===== src/rtl/reg_error_scrubber.sv =====
// Error monitor and scrub sequencer for a bank of ECC-protected hash-pipeline registers.
// Counts correctable/uncorrectable events, writes back corrected data and stalls the pipeline.
module reg_error_scrubber #(
   parameter int unsigned P_NUM_REGS   = 8,
   parameter int unsigned P_CNT_WIDTH  = 8,
   parameter int unsigned P_SCRUB_WAIT = 2
) (
   input  logic                        clk,
   input  logic                        rstN,
   input  logic [P_NUM_REGS-1:0]       corr_err,
   input  logic [P_NUM_REGS-1:0]       uncorr_err,
   input  logic                        clr,
   output logic [P_NUM_REGS-1:0]       scrub_we,
   output logic                        pipe_stall,
   output logic [P_CNT_WIDTH-1:0]      corr_cnt,
   output logic [P_CNT_WIDTH-1:0]      uncorr_cnt,
   output logic [((P_NUM_REGS > 1) ? $clog2(P_NUM_REGS) : 1)-1:0] err_idx,
   output logic                        err_irq,
   output logic                        fatal
);

   localparam int unsigned IDX_W  = (P_NUM_REGS > 1) ? $clog2(P_NUM_REGS) : 1;
   localparam int unsigned WAIT_W = (P_SCRUB_WAIT > 1) ? $clog2(P_SCRUB_WAIT) : 1;
   localparam logic [P_CNT_WIDTH-1:0] CNT_MAX  = {P_CNT_WIDTH{1'b1}};
   localparam logic [WAIT_W-1:0]      WAIT_END = WAIT_W'(P_SCRUB_WAIT - 1);

   typedef enum logic [1:0] {
      S_IDLE  = 2'd0,
      S_SCRUB = 2'd1,
      S_WAIT  = 2'd2,
      S_FATAL = 2'd3
   } state_t;

   state_t                  state_q, state_d;
   logic [P_NUM_REGS-1:0]   corr_q, uncorr_q;
   logic                    clr_q;
   logic [WAIT_W-1:0]       wait_q, wait_d;
   logic [P_NUM_REGS-1:0]   scrub_we_q, scrub_we_d;
   logic [P_CNT_WIDTH-1:0]  corr_cnt_q, corr_cnt_d;
   logic [P_CNT_WIDTH-1:0]  uncorr_cnt_q, uncorr_cnt_d;
   logic [IDX_W-1:0]        err_idx_q, err_idx_d;
   logic                    err_irq_q, err_irq_d;
   logic                    fatal_q, fatal_d;
   logic                    uncorr_ev, corr_ev;
   logic [P_CNT_WIDTH-1:0]  corr_base, uncorr_base;

   // Lowest set bit of a per-register error vector.
   function automatic logic [IDX_W-1:0] lowest_idx(input logic [P_NUM_REGS-1:0] v);
      lowest_idx = '0;
      for (int i = P_NUM_REGS - 1; i >= 0; i--) begin
         if (v[i]) lowest_idx = IDX_W'(i);
      end
   endfunction

   // Input sampling stage; all decisions below use the registered copies.
   always_ff @(posedge clk or negedge rstN) begin
      if (!rstN) begin
         corr_q   <= '0;
         uncorr_q <= '0;
         clr_q    <= 1'b0;
      end else begin
         corr_q   <= corr_err;
         uncorr_q <= uncorr_err;
         clr_q    <= clr;
      end
   end

   always_ff @(posedge clk or negedge rstN) begin
      if (!rstN) begin
         state_q      <= S_IDLE;
         wait_q       <= '0;
         scrub_we_q   <= '0;
         corr_cnt_q   <= '0;
         uncorr_cnt_q <= '0;
         err_idx_q    <= '0;
         err_irq_q    <= 1'b0;
         fatal_q      <= 1'b0;
      end else begin
         state_q      <= state_d;
         wait_q       <= wait_d;
         scrub_we_q   <= scrub_we_d;
         corr_cnt_q   <= corr_cnt_d;
         uncorr_cnt_q <= uncorr_cnt_d;
         err_idx_q    <= err_idx_d;
         err_irq_q    <= err_irq_d;
         fatal_q      <= fatal_d;
      end
   end

   // Next-state and status update; clr zeroes status first, then the event is applied on top.
   always_comb begin
      state_d      = state_q;
      wait_d       = wait_q;
      scrub_we_d   = '0;
      uncorr_ev    = (|uncorr_q) && (state_q != S_FATAL);
      corr_ev      = (|corr_q) && (state_q == S_IDLE) && !uncorr_ev;
      corr_base    = clr_q ? '0 : corr_cnt_q;
      uncorr_base  = clr_q ? '0 : uncorr_cnt_q;
      corr_cnt_d   = corr_base;
      uncorr_cnt_d = uncorr_base;
      err_idx_d    = clr_q ? '0 : err_idx_q;
      err_irq_d    = err_irq_q && !clr_q;

      if (uncorr_ev) begin
         if (uncorr_base != CNT_MAX) uncorr_cnt_d = uncorr_base + P_CNT_WIDTH'(1);
         err_idx_d = lowest_idx(uncorr_q);
         err_irq_d = 1'b1;
      end else if (corr_ev) begin
         if (corr_base != CNT_MAX) corr_cnt_d = corr_base + P_CNT_WIDTH'(1);
         err_idx_d = lowest_idx(corr_q);
         err_irq_d = 1'b1;
      end

      case (state_q)
         S_IDLE: begin
            if (uncorr_ev) begin
               state_d = S_FATAL;
            end else if (corr_ev) begin
               state_d    = S_SCRUB;
               scrub_we_d = corr_q;
            end
         end
         S_SCRUB: begin
            wait_d  = '0;
            state_d = uncorr_ev ? S_FATAL : S_WAIT;
         end
         S_WAIT: begin
            if (uncorr_ev) begin
               state_d = S_FATAL;
            end else if (wait_q == WAIT_END) begin
               state_d = S_IDLE;
            end else begin
               wait_d = wait_q + WAIT_W'(1);
            end
         end
         S_FATAL: begin
            if (clr_q) state_d = S_IDLE;
         end
         default: state_d = S_IDLE;
      endcase

      fatal_d = (state_d == S_FATAL);
   end

   assign scrub_we   = scrub_we_q;
   assign pipe_stall = (state_q != S_IDLE);
   assign corr_cnt   = corr_cnt_q;
   assign uncorr_cnt = uncorr_cnt_q;
   assign err_idx    = err_idx_q;
   assign err_irq    = err_irq_q;
   assign fatal      = fatal_q;

endmodule

===== config.mk =====
export PLATFORM = asap7
export DESIGN_NAME = reg_error_scrubber
export DESIGN_NICKNAME = d
export VERILOG_FILES = /design/src/rtl/reg_error_scrubber.sv
export SDC_FILE = /design/constraint.sdc
export NUM_CORES = 1
export LEC_CHECK = 0
export ABC_AREA = 1
export BUFFER_PORTS_ARGS = -buffer_cell BUFx2_ASAP7_75t_R
export CAP_MARGIN = 20
export CORE_ASPECT_RATIO = 1.2
export CORE_MARGIN = 1.2
export CORE_UTILIZATION = 40
export CORNER = TC
export CTS_CLUSTER_SIZE = 12
export DETAILED_ROUTE_END_ITERATION = 7
export GPL_TIMING_DRIVEN = 0
export PLACE_DENSITY_LB_ADDON = 0.1
export SLEW_MARGIN = 20
export SYNTH_ARGS = -nofsm -noshare
export SYNTH_HDL_FRONTEND = slang
export SYNTH_SLANG_ARGS = --single-unit

===== constraint.sdc =====
# times in ps, capacitances in fF
create_clock -name clk -period 280 [get_ports clk]
set_input_delay 56 -clock clk [delete_from_list [all_inputs] [get_ports clk]]
set_output_delay 56 -clock clk [all_outputs]
set_load 1 [all_outputs]

==> Word level (Yosys, flattened, before mapping) <==
Cells that the tools add are included.
{ "classes": {"div": 0, "n_bitwise": 0, "eq_ne": 8, "mux": 41, "addsub": 3, "magnitude_cmp": 0, "n_shift": 0, "reduce_logical": 13, "mul": 0} }
{ "ops": {"columns": ["op", "count"], "rows": [
  ["$mux 8", 10],
  ["$mux 3", 19],
  ["$add 8x1->8 const B", 2],
  ["$ne 8x8->1 const B", 2],
  ["$reduce_or 8->1", 2],
  ["$mux 2", 5],
  ["$pmux 2 s4", 1],
  ["$eq 2x2->1 const B", 3],
  ["$mux 1", 5],
  ["$logic_and 1x1->1", 4],
  ["$ne 2x2->1 const B", 2],
  ["$reduce_bool 2->1", 2],
  ["$reduce_bool 3->1", 1],
  ["$eq 2x1->1 const B", 1],
  ["$logic_not 1->1", 2],
  ["$logic_not 2->1", 1],
  ["$pmux 1 s2", 1],
  ["$reduce_and 2->1", 1],
  ["$add 1x1->1 const B", 1]
]} }
{ "totals": {"mem_bits_rw": 0, "mem_count": 0, "regBits": 49, "mem_bits_ro": 0, "output_inout_bits": 30, "in_bits": 19, "latchBits": 0} }

==> Longest topological paths before layout <==
Gate-level depths: netlist of the first run.
{ "logic_depth": {"ltp_word": 10, "ltp_mapped": 8} }

==> Least setup slack after synthesis of the first run <==
OpenSTA, ideal clock, no wires.
{ "synth_path": {"path_type": "reg2reg", "from": "register state_q[0]", "to": "register corr_cnt_q[3], in the netlist corr_cnt[3]", "path_stages_with_launch": 8, "arrival_time_ps": 233.0, "setup_time_ps": 23.3, "t_required_ps": 256.7, "setup_slack_ps": 23.7, "period_less_slack_ps": 256.3, "cell_sequence": "DFFASRHQNx1 > NOR2x1 > AOI21x1 > INVx3 > AND2x4 > INVx8 > NAND2x2 > OAI21x1"} }
{ "synth_between": {"elab_chain_len": 6, "elab_cells_between_ends": 8} }
{ "synth_rtl": {"columns": ["element", "line_no", "rtl"], "rows": [
  ["start: declaration", "34", "state_t state_q, state_d;"],
  ["start signal: assignment", "79", "state_q <= state_d;"],
  ["$ne 2x2->1", "95", "uncorr_ev = (|uncorr_q) && (state_q != S_FATAL);"],
  ["$logic_and 1x1->1", "95", null],
  ["$logic_not 1->1", "96", "corr_ev = (|corr_q) && (state_q == S_IDLE) && !uncorr_ev;"],
  ["$logic_and 1x1->1", "96", null],
  ["$mux 8", "108", "end else if (corr_ev) begin"],
  ["$mux 8 *", "104", "if (uncorr_ev) begin"],
  ["named net corr_cnt_d[3]", "39", "logic [P_CNT_WIDTH-1:0] corr_cnt_q, corr_cnt_d;"],
  ["end signal: assignment", "82", "corr_cnt_q <= corr_cnt_d;"],
  ["end: declaration", "39", null]
]} }
The timed path passes the listed nets; every way through them passes the cells marked *.
A chain may end at the register's enable or synchronous reset.

==> Worst setup path in the final report of the first run <==
{ "layout_path": {"from": "register uncorr_q[7]", "to": "register corr_cnt_q[4], in the netlist corr_cnt[4]"} }
{ "layout_between": {"elab_chain_len": 6} }
{ "layout_rtl": {"columns": ["element", "line_no", "rtl"], "rows": [
  ["start: declaration", "35", "logic [P_NUM_REGS-1:0] corr_q, uncorr_q;"],
  ["start signal: assignment", "63", "uncorr_q <= uncorr_err;"],
  ["$reduce_or 8->1 *", "95", null],
  ["$logic_and 1x1->1 *", "95", null],
  ["$logic_not 1->1", "96", null],
  ["$logic_and 1x1->1", "96", null],
  ["$mux 8", "108", null],
  ["$mux 8 *", "104", null],
  ["named net corr_cnt_d[4]", "39", null]
]} }
Marked as above.

==> impl_metrics.py, run 1 <==
metrics = {
    "run": {
        "maxCapViolations": 0,
    },
    "die": {
        "rows": 39,
        "num_io_pins": 49,
        "initial_core_util_pct": 41.0,
        "core_area_um2": 93.8,
        "die_h_um": 13.1,
        "die_w_um": 11.4,
        "dieArea_um2": 149,
    },
    "finish": {
        "n_antenna_cell": 0,
        "finish.utilization_pct": 52.2,
        "multi_input_area_um2": 16.5,
        "fin_nets": 392,
        "regArea_um2": 18.6,
        "syn_to_final_growth_pct": 27.3,
        "final_area_um2": 49.0,
        "stdcell_count": 452,
        "drive_gt1_share_pct": 35.0,
        "fillers": 530,
    },
    "global_routing": {
        "grt_pass1_vias": 2298,
        "grt_pass1_wl_mm": 1.05,
        "gr-usage-all-layers_pct": 5.47,
        "grt_start_max_net_pins": 50,
        "grt-ovfl-total": 0,
    },
    "placed_design": {
        "place_ws_ps": 0.484,
        "io_buffers": 48,
        "dp_hpwl_um": 465,
        "place.gp.congestion": 0.525,
        "place_area_um2": 46.4,
        "place_inst": 419,
    },
    "worst_setup_path": {
        "required_ps": 322,
        "r2r_start": "uncorr_q[7]",
        "rr_endpoint": "corr_cnt[4]",
        "cp-startpoint": "uncorr_q[7]",
        "cp_max_fo": 10,
        "reg2reg_slack_ps": 14,
        "worst-setup-path-type": "register to register",
        "reg2reg_depth": 8,
        "end_kind": "register",
        "worstPathArrival_ps": 308,
        "start_kind": "register",
        "cp-endpoint": "corr_cnt[4]",
    },
    "sta": {
        "timing.hold.ws_ps": 6.67,
        "hold_viol": 0,
        "min_period_over_period_pct": 95.1,
        "fin_tns_setup_ps": 0,
        "slew-limit-headroom_pct": 30.6,
        "drv_slew": 0,
        "finalWorstSetupSlack_ps": 13.8,
        "rsz0062_at_grt": "no",
        "layout_min_cycle_time_ps": 266,
        "finalSetupViolCount": 0,
        "max_clock_freq_mhz": 3760,
        "fin_skew_ps": 6.84,
        "worstMarginPinSlew_ps": 222,
    },
    "detailed_routing": {
        "wire_per_inst_um": 1.34,
        "drc": 0,
        "firstDrtPassIters": 4,
        "drt_wl_total_um": 607,
        "routed_via_density": 5.12,
        "dr.first_iter.drc_count": 57,
        "antenna_left": 0,
        "via_count": 2312,
    },
    "clock_tree": {
        "cts-htree-levels": 2,
        "ctsResizeCount": 0,
        "clk_latency_ps": 58,
        "numCtsBuffers": 5,
        "clk_pin_slew_ps": 44,
        "clock_sinks": 49,
        "cts_tree": "done",
        "ctsRootBufferMaster": "BUFx2",
        "clock_path_buffers": 2,
    },
    "synthesis": {
        "synth.area.top_cells": "DFFASRHQNx1, NAND2x2, NOR2x1, OAI21x1, INVx1",
        "yosysSeqAreaShare_pct": 48.3,
        "avgSynthCellArea_um2": 0.157,
        "synthDistinctLibCells": 33,
        "yosysWarnings": 1,
        "netlist_instances": 245,
        "ys_seq_elements": 49,
        "syn-cell-area_um2": 38.5,
        "yosysTopAreaCellShare_pct": 48.3,
        "synth_top_area_cell": "DFFASRHQNx1",
    },
    "power": {
        "power_uw": 470,
        "p_leak_nw": 34.0,
        "vdd_drop_max_mv": 3.29,
        "powerDensity_nw_per_um2": 9590,
    },
    "min_path": {
        "hp-class": "input port to register",
    },
    "run_status": {
        "run_status": "finished, final reports clean",
    },
}
-- synthesized netlist by cell type --
cell type and count:
XOR2x1 2, NOR2x1 30, OR4x1 1, INVx8 2, NOR3x2 2, AO221x1 1, OA21x2 1, AND2x4 1
TIEHIx1 1, AOI21x1 10, INVx2 3, XNOR2x2 1, AND4x1 1, NOR2x2 9, INVx1 44, OR2x2 1
BUFx12f 3, AOI211x1 1, DFFASRHQNx1 49, XOR2x2 1, INVx3 1, OAI21x1 19, INVx4 1, NAND3x1 4
NOR3x1 2, NAND3x2 1, AO21x1 8, AND2x2 3, AO22x1 1, AND3x1 6, NAND2x2 20, NAND2x1 11
OR3x1 4
-- worst min path at each step --
stage             startpoint     endpoint  slack [ps]  cells after the start
3_3_place_gp   uncorr_err[1]  uncorr_q[1]          61                      1
3_5_place_dp   uncorr_err[3]  uncorr_q[3]          61                      1
4_1_cts          corr_err[3]    corr_q[3]           4                      2
6_report         corr_err[5]    corr_q[5]           7                      2
2_1_floorplan           rstN        clr_q          35                      0
5_1_grt          corr_err[6]    corr_q[6]        0.03                      2
-- repair_timing --
action                                  in CTS  in global routing
hold endpoints to repair                    17                  1
hold buffers                                17                  1
setup buffers                                4                  3
endpoints found under the setup margin       3                  1
-- cell families after synthesis --
group	share of synthesized area [%]
xor gates and xnor gates	1.74
other	0.114
DFF	48.3
and+or+nand+nor	29.2
AOI/OAI and AO/OA	12.0
buffers and inverters	8.67
-- final cells by class --
cell class              count  share of cell area [%]
well taps                  78                    4.64
multi-input cells         141                    33.7
clock buffers               6                    1.16
inverters                  51                    5.21
repair buffers             73                    11.1
flip-flops and latches     49                    37.9
clock inverters             2                   0.298
tie cells                  49                    4.37
plain buffers               3                    1.61
-- routing by layer --
metal	up-vias	wire, um	GRT usage [%]
M1	948	-	-
M2	1254	212	10.6
M3	81	320	11.7
M4	29	49	2.43
M5	0	23	1.91
M6	0	0	0
M7	-	0	0
-- power by group --
part	switching [mW]	internal, mW
registers	0.0212	0.174
logic	0.0974	0.0750
clock network	0.0664	0.0363
total	0.185	0.285
-- sequential cells by signal, indices dropped and copies added (netlist names), 2 cells and up --
| name | cells |
|---|---|
| scrub_we | 8 |
| corr_cnt | 8 |
| uncorr_cnt | 8 |
| corr_q | 8 |
| state_q | 2 |
| err_idx | 3 |
| uncorr_q | 8 |
-- cells in the final DEF, fill, tap and decap left out, drive strengths merged --
| cell | synthesis | routed |
|---|---|---|
| NOR2 | 39 | 39 |
| OR2 | 1 | 1 |
| AND2 | 4 | 4 |
| BUF | 3 | 82 |
| AO22 | 1 | 1 |
| AND3 | 6 | 6 |
| AOI211 | 1 | 1 |
| NAND3 | 5 | 5 |
| AO221 | 1 | 1 |
| AND4 | 1 | 1 |
| DFFASRHQN | 49 | 49 |
| NAND2 | 31 | 31 |
| OR4 | 1 | 1 |
| XOR2 | 3 | 3 |
| TIEHI | 1 | 49 |
| AOI21 | 10 | 10 |
| INV | 51 | 53 |
| OA21 | 1 | 1 |
| NOR3 | 4 | 4 |
| AO21 | 8 | 8 |
| OAI21 | 19 | 19 |
| XNOR2 | 1 | 1 |
| OR3 | 4 | 4 |
-- critical path, stage by stage (launching register included) --
cell and delay, ps:
DFFASRHQNx1 79, NAND2x2 24, NOR2x2 19, NAND2x2 21, INVx4 13, NAND2x2 32, BUFx12f 30, OAI21x1 14
NAND2x2 15
Power figures use the tool's default switching activity.
==> inputs of run 2 (changes only) <==
Settings changed: CAP_MARGIN 20 to unset, CELL_PAD_IN_SITES_DETAIL_PLACEMENT set to 2, CELL_PAD_IN_SITES_GLOBAL_PLACEMENT set to 2, CORE_UTILIZATION 40 to 39, RECOVER_POWER set to 100.
==> run 2 against run 1 <==
  * Maximum frequency decreased by 1.3%
  * Total power decreased by 2.2%
  * Clock-buffer cell count decreased by 1
  * Clock power decreased by 12%
  * Combinational power increased by 3%
  * Final area about the same
  * Flip-flop and latch count unchanged
  * Worst setup slack got worse by 3.4 ps
  * Die area increased by 2.1%
  * Global-route usage increased by 0.48 points
  * Register-to-register slack got worse by 3 ps
  * Critical path depth unchanged
  * Highest routed layer unchanged
==> impl_metrics.py, run 2 (same netlist as run 1, synthesis figures left out) <==
metrics = {
    "power": {
        "p_switching_uw": 188,
        "p_leak_nw": 33.9,
        "p_clk_share_pct": 19.7,
        "seq_power_share_pct": 41.7,
        "power_uw": 459,
        "internal-power_uw": 272,
        "powerDensity_nw_per_um2": 9380,
        "switching_share_pct": 40.9,
        "vdd_drop_max_mv": 2.74,
        "comb_power_share_pct": 38.7,
    },
    "run": {
        "maxCapViolations": 0,
    },
    "placed_design": {
        "place_inst": 419,
        "dp_hpwl_um": 534,
        "io_buffers": 48,
        "place_area_um2": 46.4,
        "place.gp.congestion": 0.527,
    },
    "min_path": {
        "hp-class": "input port to register",
    },
    "detailed_routing": {
        "m3_length_um": 386,
        "routed_via_density": 5.35,
        "dr.first_iter.drc_count": 39,
        "via_count": 2439,
        "drt_wl_total_um": 735,
        "antenna_left": 0,
        "wire_per_inst_um": 1.61,
        "drc": 0,
        "wl_m4_um": 38,
        "drt-m2-wl_um": 273,
        "firstDrtPassIters": 3,
    },
    "die": {
        "dieArea_um2": 152,
        "die_h_um": 13.3,
        "initial_core_util_pct": 40.5,
        "rows": 39,
        "core_area_um2": 95.0,
        "die_w_um": 11.5,
        "num_io_pins": 49,
    },
    "worst_setup_path": {
        "required_ps": 321,
        "rr_endpoint": "corr_cnt[4]",
        "cp_max_fo": 10,
        "r2r_start": "uncorr_q[7]",
        "reg2reg_slack_ps": 10,
        "start_kind": "register",
        "worstPathArrival_ps": 311,
        "cp-startpoint": "uncorr_q[7]",
        "end_kind": "register",
        "worst-setup-path-type": "register to register",
        "reg2reg_depth": 8,
        "cp-endpoint": "corr_cnt[4]",
    },
    "global_routing": {
        "grt_pass1_wl_mm": 1.17,
        "grt_pass1_vias": 2474,
        "grt-ovfl-total": 0,
        "grt_start_max_net_pins": 50,
        "gr-usage-all-layers_pct": 5.94,
    },
    "sta": {
        "drv_slew": 0,
        "slew-limit-headroom_pct": 31.9,
        "finalSetupViolCount": 0,
        "fin_tns_setup_ps": 0,
        "fin_skew_ps": 6.17,
        "layout_min_cycle_time_ps": 270,
        "worstMarginPinSlew_ps": 218,
        "max_clock_freq_mhz": 3710,
        "min_period_over_period_pct": 96.3,
        "hold_viol": 0,
    },
    "clock_tree": {
        "ctsRootBufferMaster": "BUFx2",
        "clock_sinks": 49,
        "clk_pin_slew_ps": 45,
        "clk_latency_ps": 58,
        "cts-htree-levels": 2,
        "numCtsBuffers": 5,
        "cts_tree": "done",
        "clock_path_buffers": 2,
    },
    "finish": {
        "drive_gt1_share_pct": 34.4,
        "n_antenna_cell": 0,
        "finish.utilization_pct": 51.6,
        "mostFrequentLayoutCell": "BUFx2",
        "fin_nets": 397,
        "final_area_um2": 49.0,
        "syn_to_final_growth_pct": 27.2,
        "stdcell_count": 456,
        "final_cell_mix": "BUFx2, DFFASRHQNx1, TIEHIx1",
    },
    "run_status": {
        "run_status": "finished, final reports clean",
    },
}
run 2: cell count changes in the layout (fill, tap and decap cells not counted), moves of 2 or more:
cell   previous run  this run
BUFx2            71        76
INVx1            44        47
INVx2             3         0
INVx3             3         1
run 2: power by group through the flow:
| stage | combinational [mW] | sequential (mW) | clock (mW) |
|---|---|---|---|
| after floorplan | 0.117 | 0.199 | 0 |
| after global placement | 0.153 | 0.201 | 0 |
| after detailed placement | 0.155 | 0.202 | 0 |
| after CTS | 0.169 | 0.193 | 0.0935 |
| after global routing | 0.189 | 0.193 | 0.0999 |
| final | 0.178 | 0.191 | 0.0904 |
run 2: how the worst min path moves through the flow:
stage	startpoint	end	slack (ps)	cells past startpoint
floorplan	rstN	clr_q	35	0
detailed placement	uncorr_err[4]	uncorr_q[4]	61	1
CTS	clr	clr_q	4	2
global placement	clr	clr_q	61	1
global route	uncorr_err[6]	uncorr_q[6]	0.7	2
finish	corr_err[5]	corr_q[5]	7	2
run 2: area by class of cell:
class,instances,area [um^2]
clock inverters,2,0.190
flip-flops and latches,49,18.6
fillers,659,46.0
inverters,51,2.51
multi-input cells,141,16.3
plain buffers,3,0.787
clock buffers,5,0.365
repair buffers,78,5.79
tie cells,49,2.14
well taps,78,2.27
run 2: worst max-delay path, cell delays in order (launching register included):
cell	delay, ps
DFFASRHQNx1	81
NAND2x2	25
NOR2x2	20
NAND2x2	21
INVx4	13
NAND2x2	31
BUFx12f	30
OAI21x1	14
NAND2x2	15
run 2: per-stage QoR:
stage / setup WS, ps / hold WS, ps
floorplan: 23.7 / 34.8
CTS: 3.18 / 3.94
global placement: 2.32 / 61.4
finish: 10.4 / 6.76
global route: -0.888 / 0.689
detailed placement: -0.957 / 61.5
run 2: timing repair:
action                                 CTS  global route
gates cloned                             0             0
hold buffers                            17             4
setup endpoints to repair                3             4
setup buffers                            2             7
pin swaps                                0             1
resized for setup                        0             0
endpoints found under the hold margin   17             4
run 2: metal layers:
metal  vias up  GRT usage, %  part of all wire (%)
M1         958             -                     -
M2        1365          12.1                    37
M3          86          12.4                    53
M4          30          1.96                   5.2
M5           0          2.56                   5.0
M6           0             0                     0
M7           -             0                     0
==> inputs of run 3 (changes only) <==
Settings changed: CORE_UTILIZATION 39 to 29.
==> run 3 against run 2 <==
  * Critical path depth did not move
  * Combinational power fell by 5%
  * Clock-buffer cell count rose by 1
  * Worst setup slack improved by 3.6 ps
  * Critical path type unchanged
  * Critical endpoint unchanged
  * Largest cell class unchanged
  * Largest power group unchanged
==> impl_metrics.py, run 3 (same netlist as run 1, synthesis figures left out) <==
metrics = {
    "die": {
        "die_w_um": 12.9,
        "initial_core_util_pct": 29.7,
        "die_h_um": 15.0,
        "dieArea_um2": 194,
        "rows": 46,
        "core_area_um2": 129,
        "num_io_pins": 49,
    },
    "finish": {
        "multi_input_area_um2": 16.5,
        "regArea_um2": 18.6,
        "fillers": 795,
        "syn_to_final_growth_pct": 27.7,
        "final_cell_mix": "BUFx2, DFFASRHQNx1, TIEHIx1",
        "n_antenna_cell": 0,
        "drive_gt1_share_pct": 33.5,
        "fin_nets": 388,
        "mostFrequentLayoutCell": "BUFx2",
        "final_area_um2": 49.1,
    },
    "placed_design": {
        "dp_hpwl_um": 540,
        "place.gp.congestion": 0.504,
        "place_area_um2": 46.8,
        "io_buffers": 48,
        "place_ws_ps": -8.27,
    },
    "clock_tree": {
        "clock_path_buffers": 2,
        "cts-htree-levels": 2,
        "ctsRootBufferMaster": "BUFx4",
        "cts_tree": "done",
        "clock_sinks": 49,
        "clk_pin_slew_ps": 29,
        "numCtsBuffers": 5,
        "ctsResizeCount": 0,
        "clk_latency_ps": 58,
    },
    "sta": {
        "timing.hold.ws_ps": 10.6,
        "finalWorstSetupSlack_ps": 14.0,
        "drv_slew": 0,
        "finalSetupViolCount": 0,
        "fin_skew_ps": 4.00,
        "slew-limit-headroom_pct": 30.1,
        "hold_viol": 0,
        "worstMarginPinSlew_ps": 224,
        "layout_min_cycle_time_ps": 266,
        "min_period_over_period_pct": 95.0,
        "rsz0062_at_grt": "no",
        "max_clock_freq_mhz": 3760,
    },
    "worst_setup_path": {
        "required_ps": 322,
        "r2r_start": "uncorr_q[1]",
        "cp_max_fo": 10,
        "start_kind": "register",
        "worstPathArrival_ps": 308,
        "worst-setup-path-type": "register to register",
        "reg2reg_depth": 8,
        "cp-startpoint": "uncorr_q[1]",
        "reg2reg_slack_ps": 14,
        "cp-endpoint": "corr_cnt[4]",
        "rr_endpoint": "corr_cnt[4]",
        "end_kind": "register",
    },
    "detailed_routing": {
        "drt_wl_total_um": 701,
        "routed_via_density": 5.04,
        "firstDrtPassIters": 3,
        "dr.first_iter.drc_count": 42,
        "via_count": 2328,
        "wire_per_inst_um": 1.52,
        "drc": 0,
        "antenna_left": 0,
    },
    "min_path": {
        "hp-class": "input port to register",
    },
    "global_routing": {
        "gr-usage-all-layers_pct": 4.81,
        "grt_pass1_wl_mm": 1.20,
        "grt_pass1_vias": 2463,
        "grt_start_max_net_pins": 50,
        "grt-ovfl-total": 0,
    },
    "run_status": {
        "run_status": "finished, final reports clean",
    },
    "power": {
        "power_uw": 483,
        "p_leak_nw": 33.7,
        "powerDensity_nw_per_um2": 9830,
        "vdd_drop_max_mv": 2.36,
    },
    "run": {
        "maxCapViolations": 0,
    },
}
## run 3: through the flow
| stage | setup TNS, ps | util, % | instances |
|---|---|---|---|
| 2_1_floorplan | 0 | - | 293 |
| 3_3_place_gp | -19.7 | 36.1 | 433 |
| 3_5_place_dp | -24.3 | 36.1 | 433 |
| 4_1_cts | 0 | 38.0 | 462 |
| 5_1_grt | 0 | 38.0 | 462 |
| 6_report | 0 | 38.0 | 462 |
## run 3: worst min path at each step
stage	startpoint	end	slack, ps	cells past startpoint
after floorplan	rstN	clr_q	35	0
after global placement	uncorr_err[3]	uncorr_q[3]	61	1
after detailed placement	uncorr_err[3]	uncorr_q[3]	61	1
after CTS	clr	clr_q	9	2
after global routing	clr	clr_q	7	2
final	clr	clr_q	11	2
## run 3: final cells by class
class / instances / share of cell area [%]
Multi-Input combinational cell: 141 / 33.6
Tap cell: 92 / 5.46
Clock buffer: 6 / 1.45
Sequential cell: 49 / 37.8
Timing Repair Buffer: 69 / 10.3
Clock inverter: 2 / 0.297
Inverter: 51 / 5.10
Buffer: 3 / 1.60
Tie cell: 49 / 4.36
## run 3: repair_timing
action,in CTS,in global routing
hold buffers,17,0
hold endpoints to repair,17,0
endpoints found under the setup margin,3,0
setup buffers,4,0
## run 3: worst max-delay path, stage by stage (launching register included)
cell	delay [ps]
DFFASRHQNx1	76
NAND2x2	27
NOR2x2	17
NAND2x2	22
INVx4	14
NAND2x2	32
BUFx12f	31
OAI21x1	14
NAND2x2	14
## run 3: per-layer routing
metal	share of wire, %	vias to the layer above	routed length (um)	GRT usage [%]
M1	-	940	-	-
M2	37	1291	261	9.52
M3	54	69	376	10.5
M4	4.9	28	34	1.60
M5	4.0	0	28	1.64
M6	0	0	0	0
M7	0	-	0	0
## run 3: power breakdown
group | internal, mW | switching (mW)
registers | 0.174 | 0.0212
clock network | 0.0505 | 0.0678
logic | 0.0719 | 0.0973
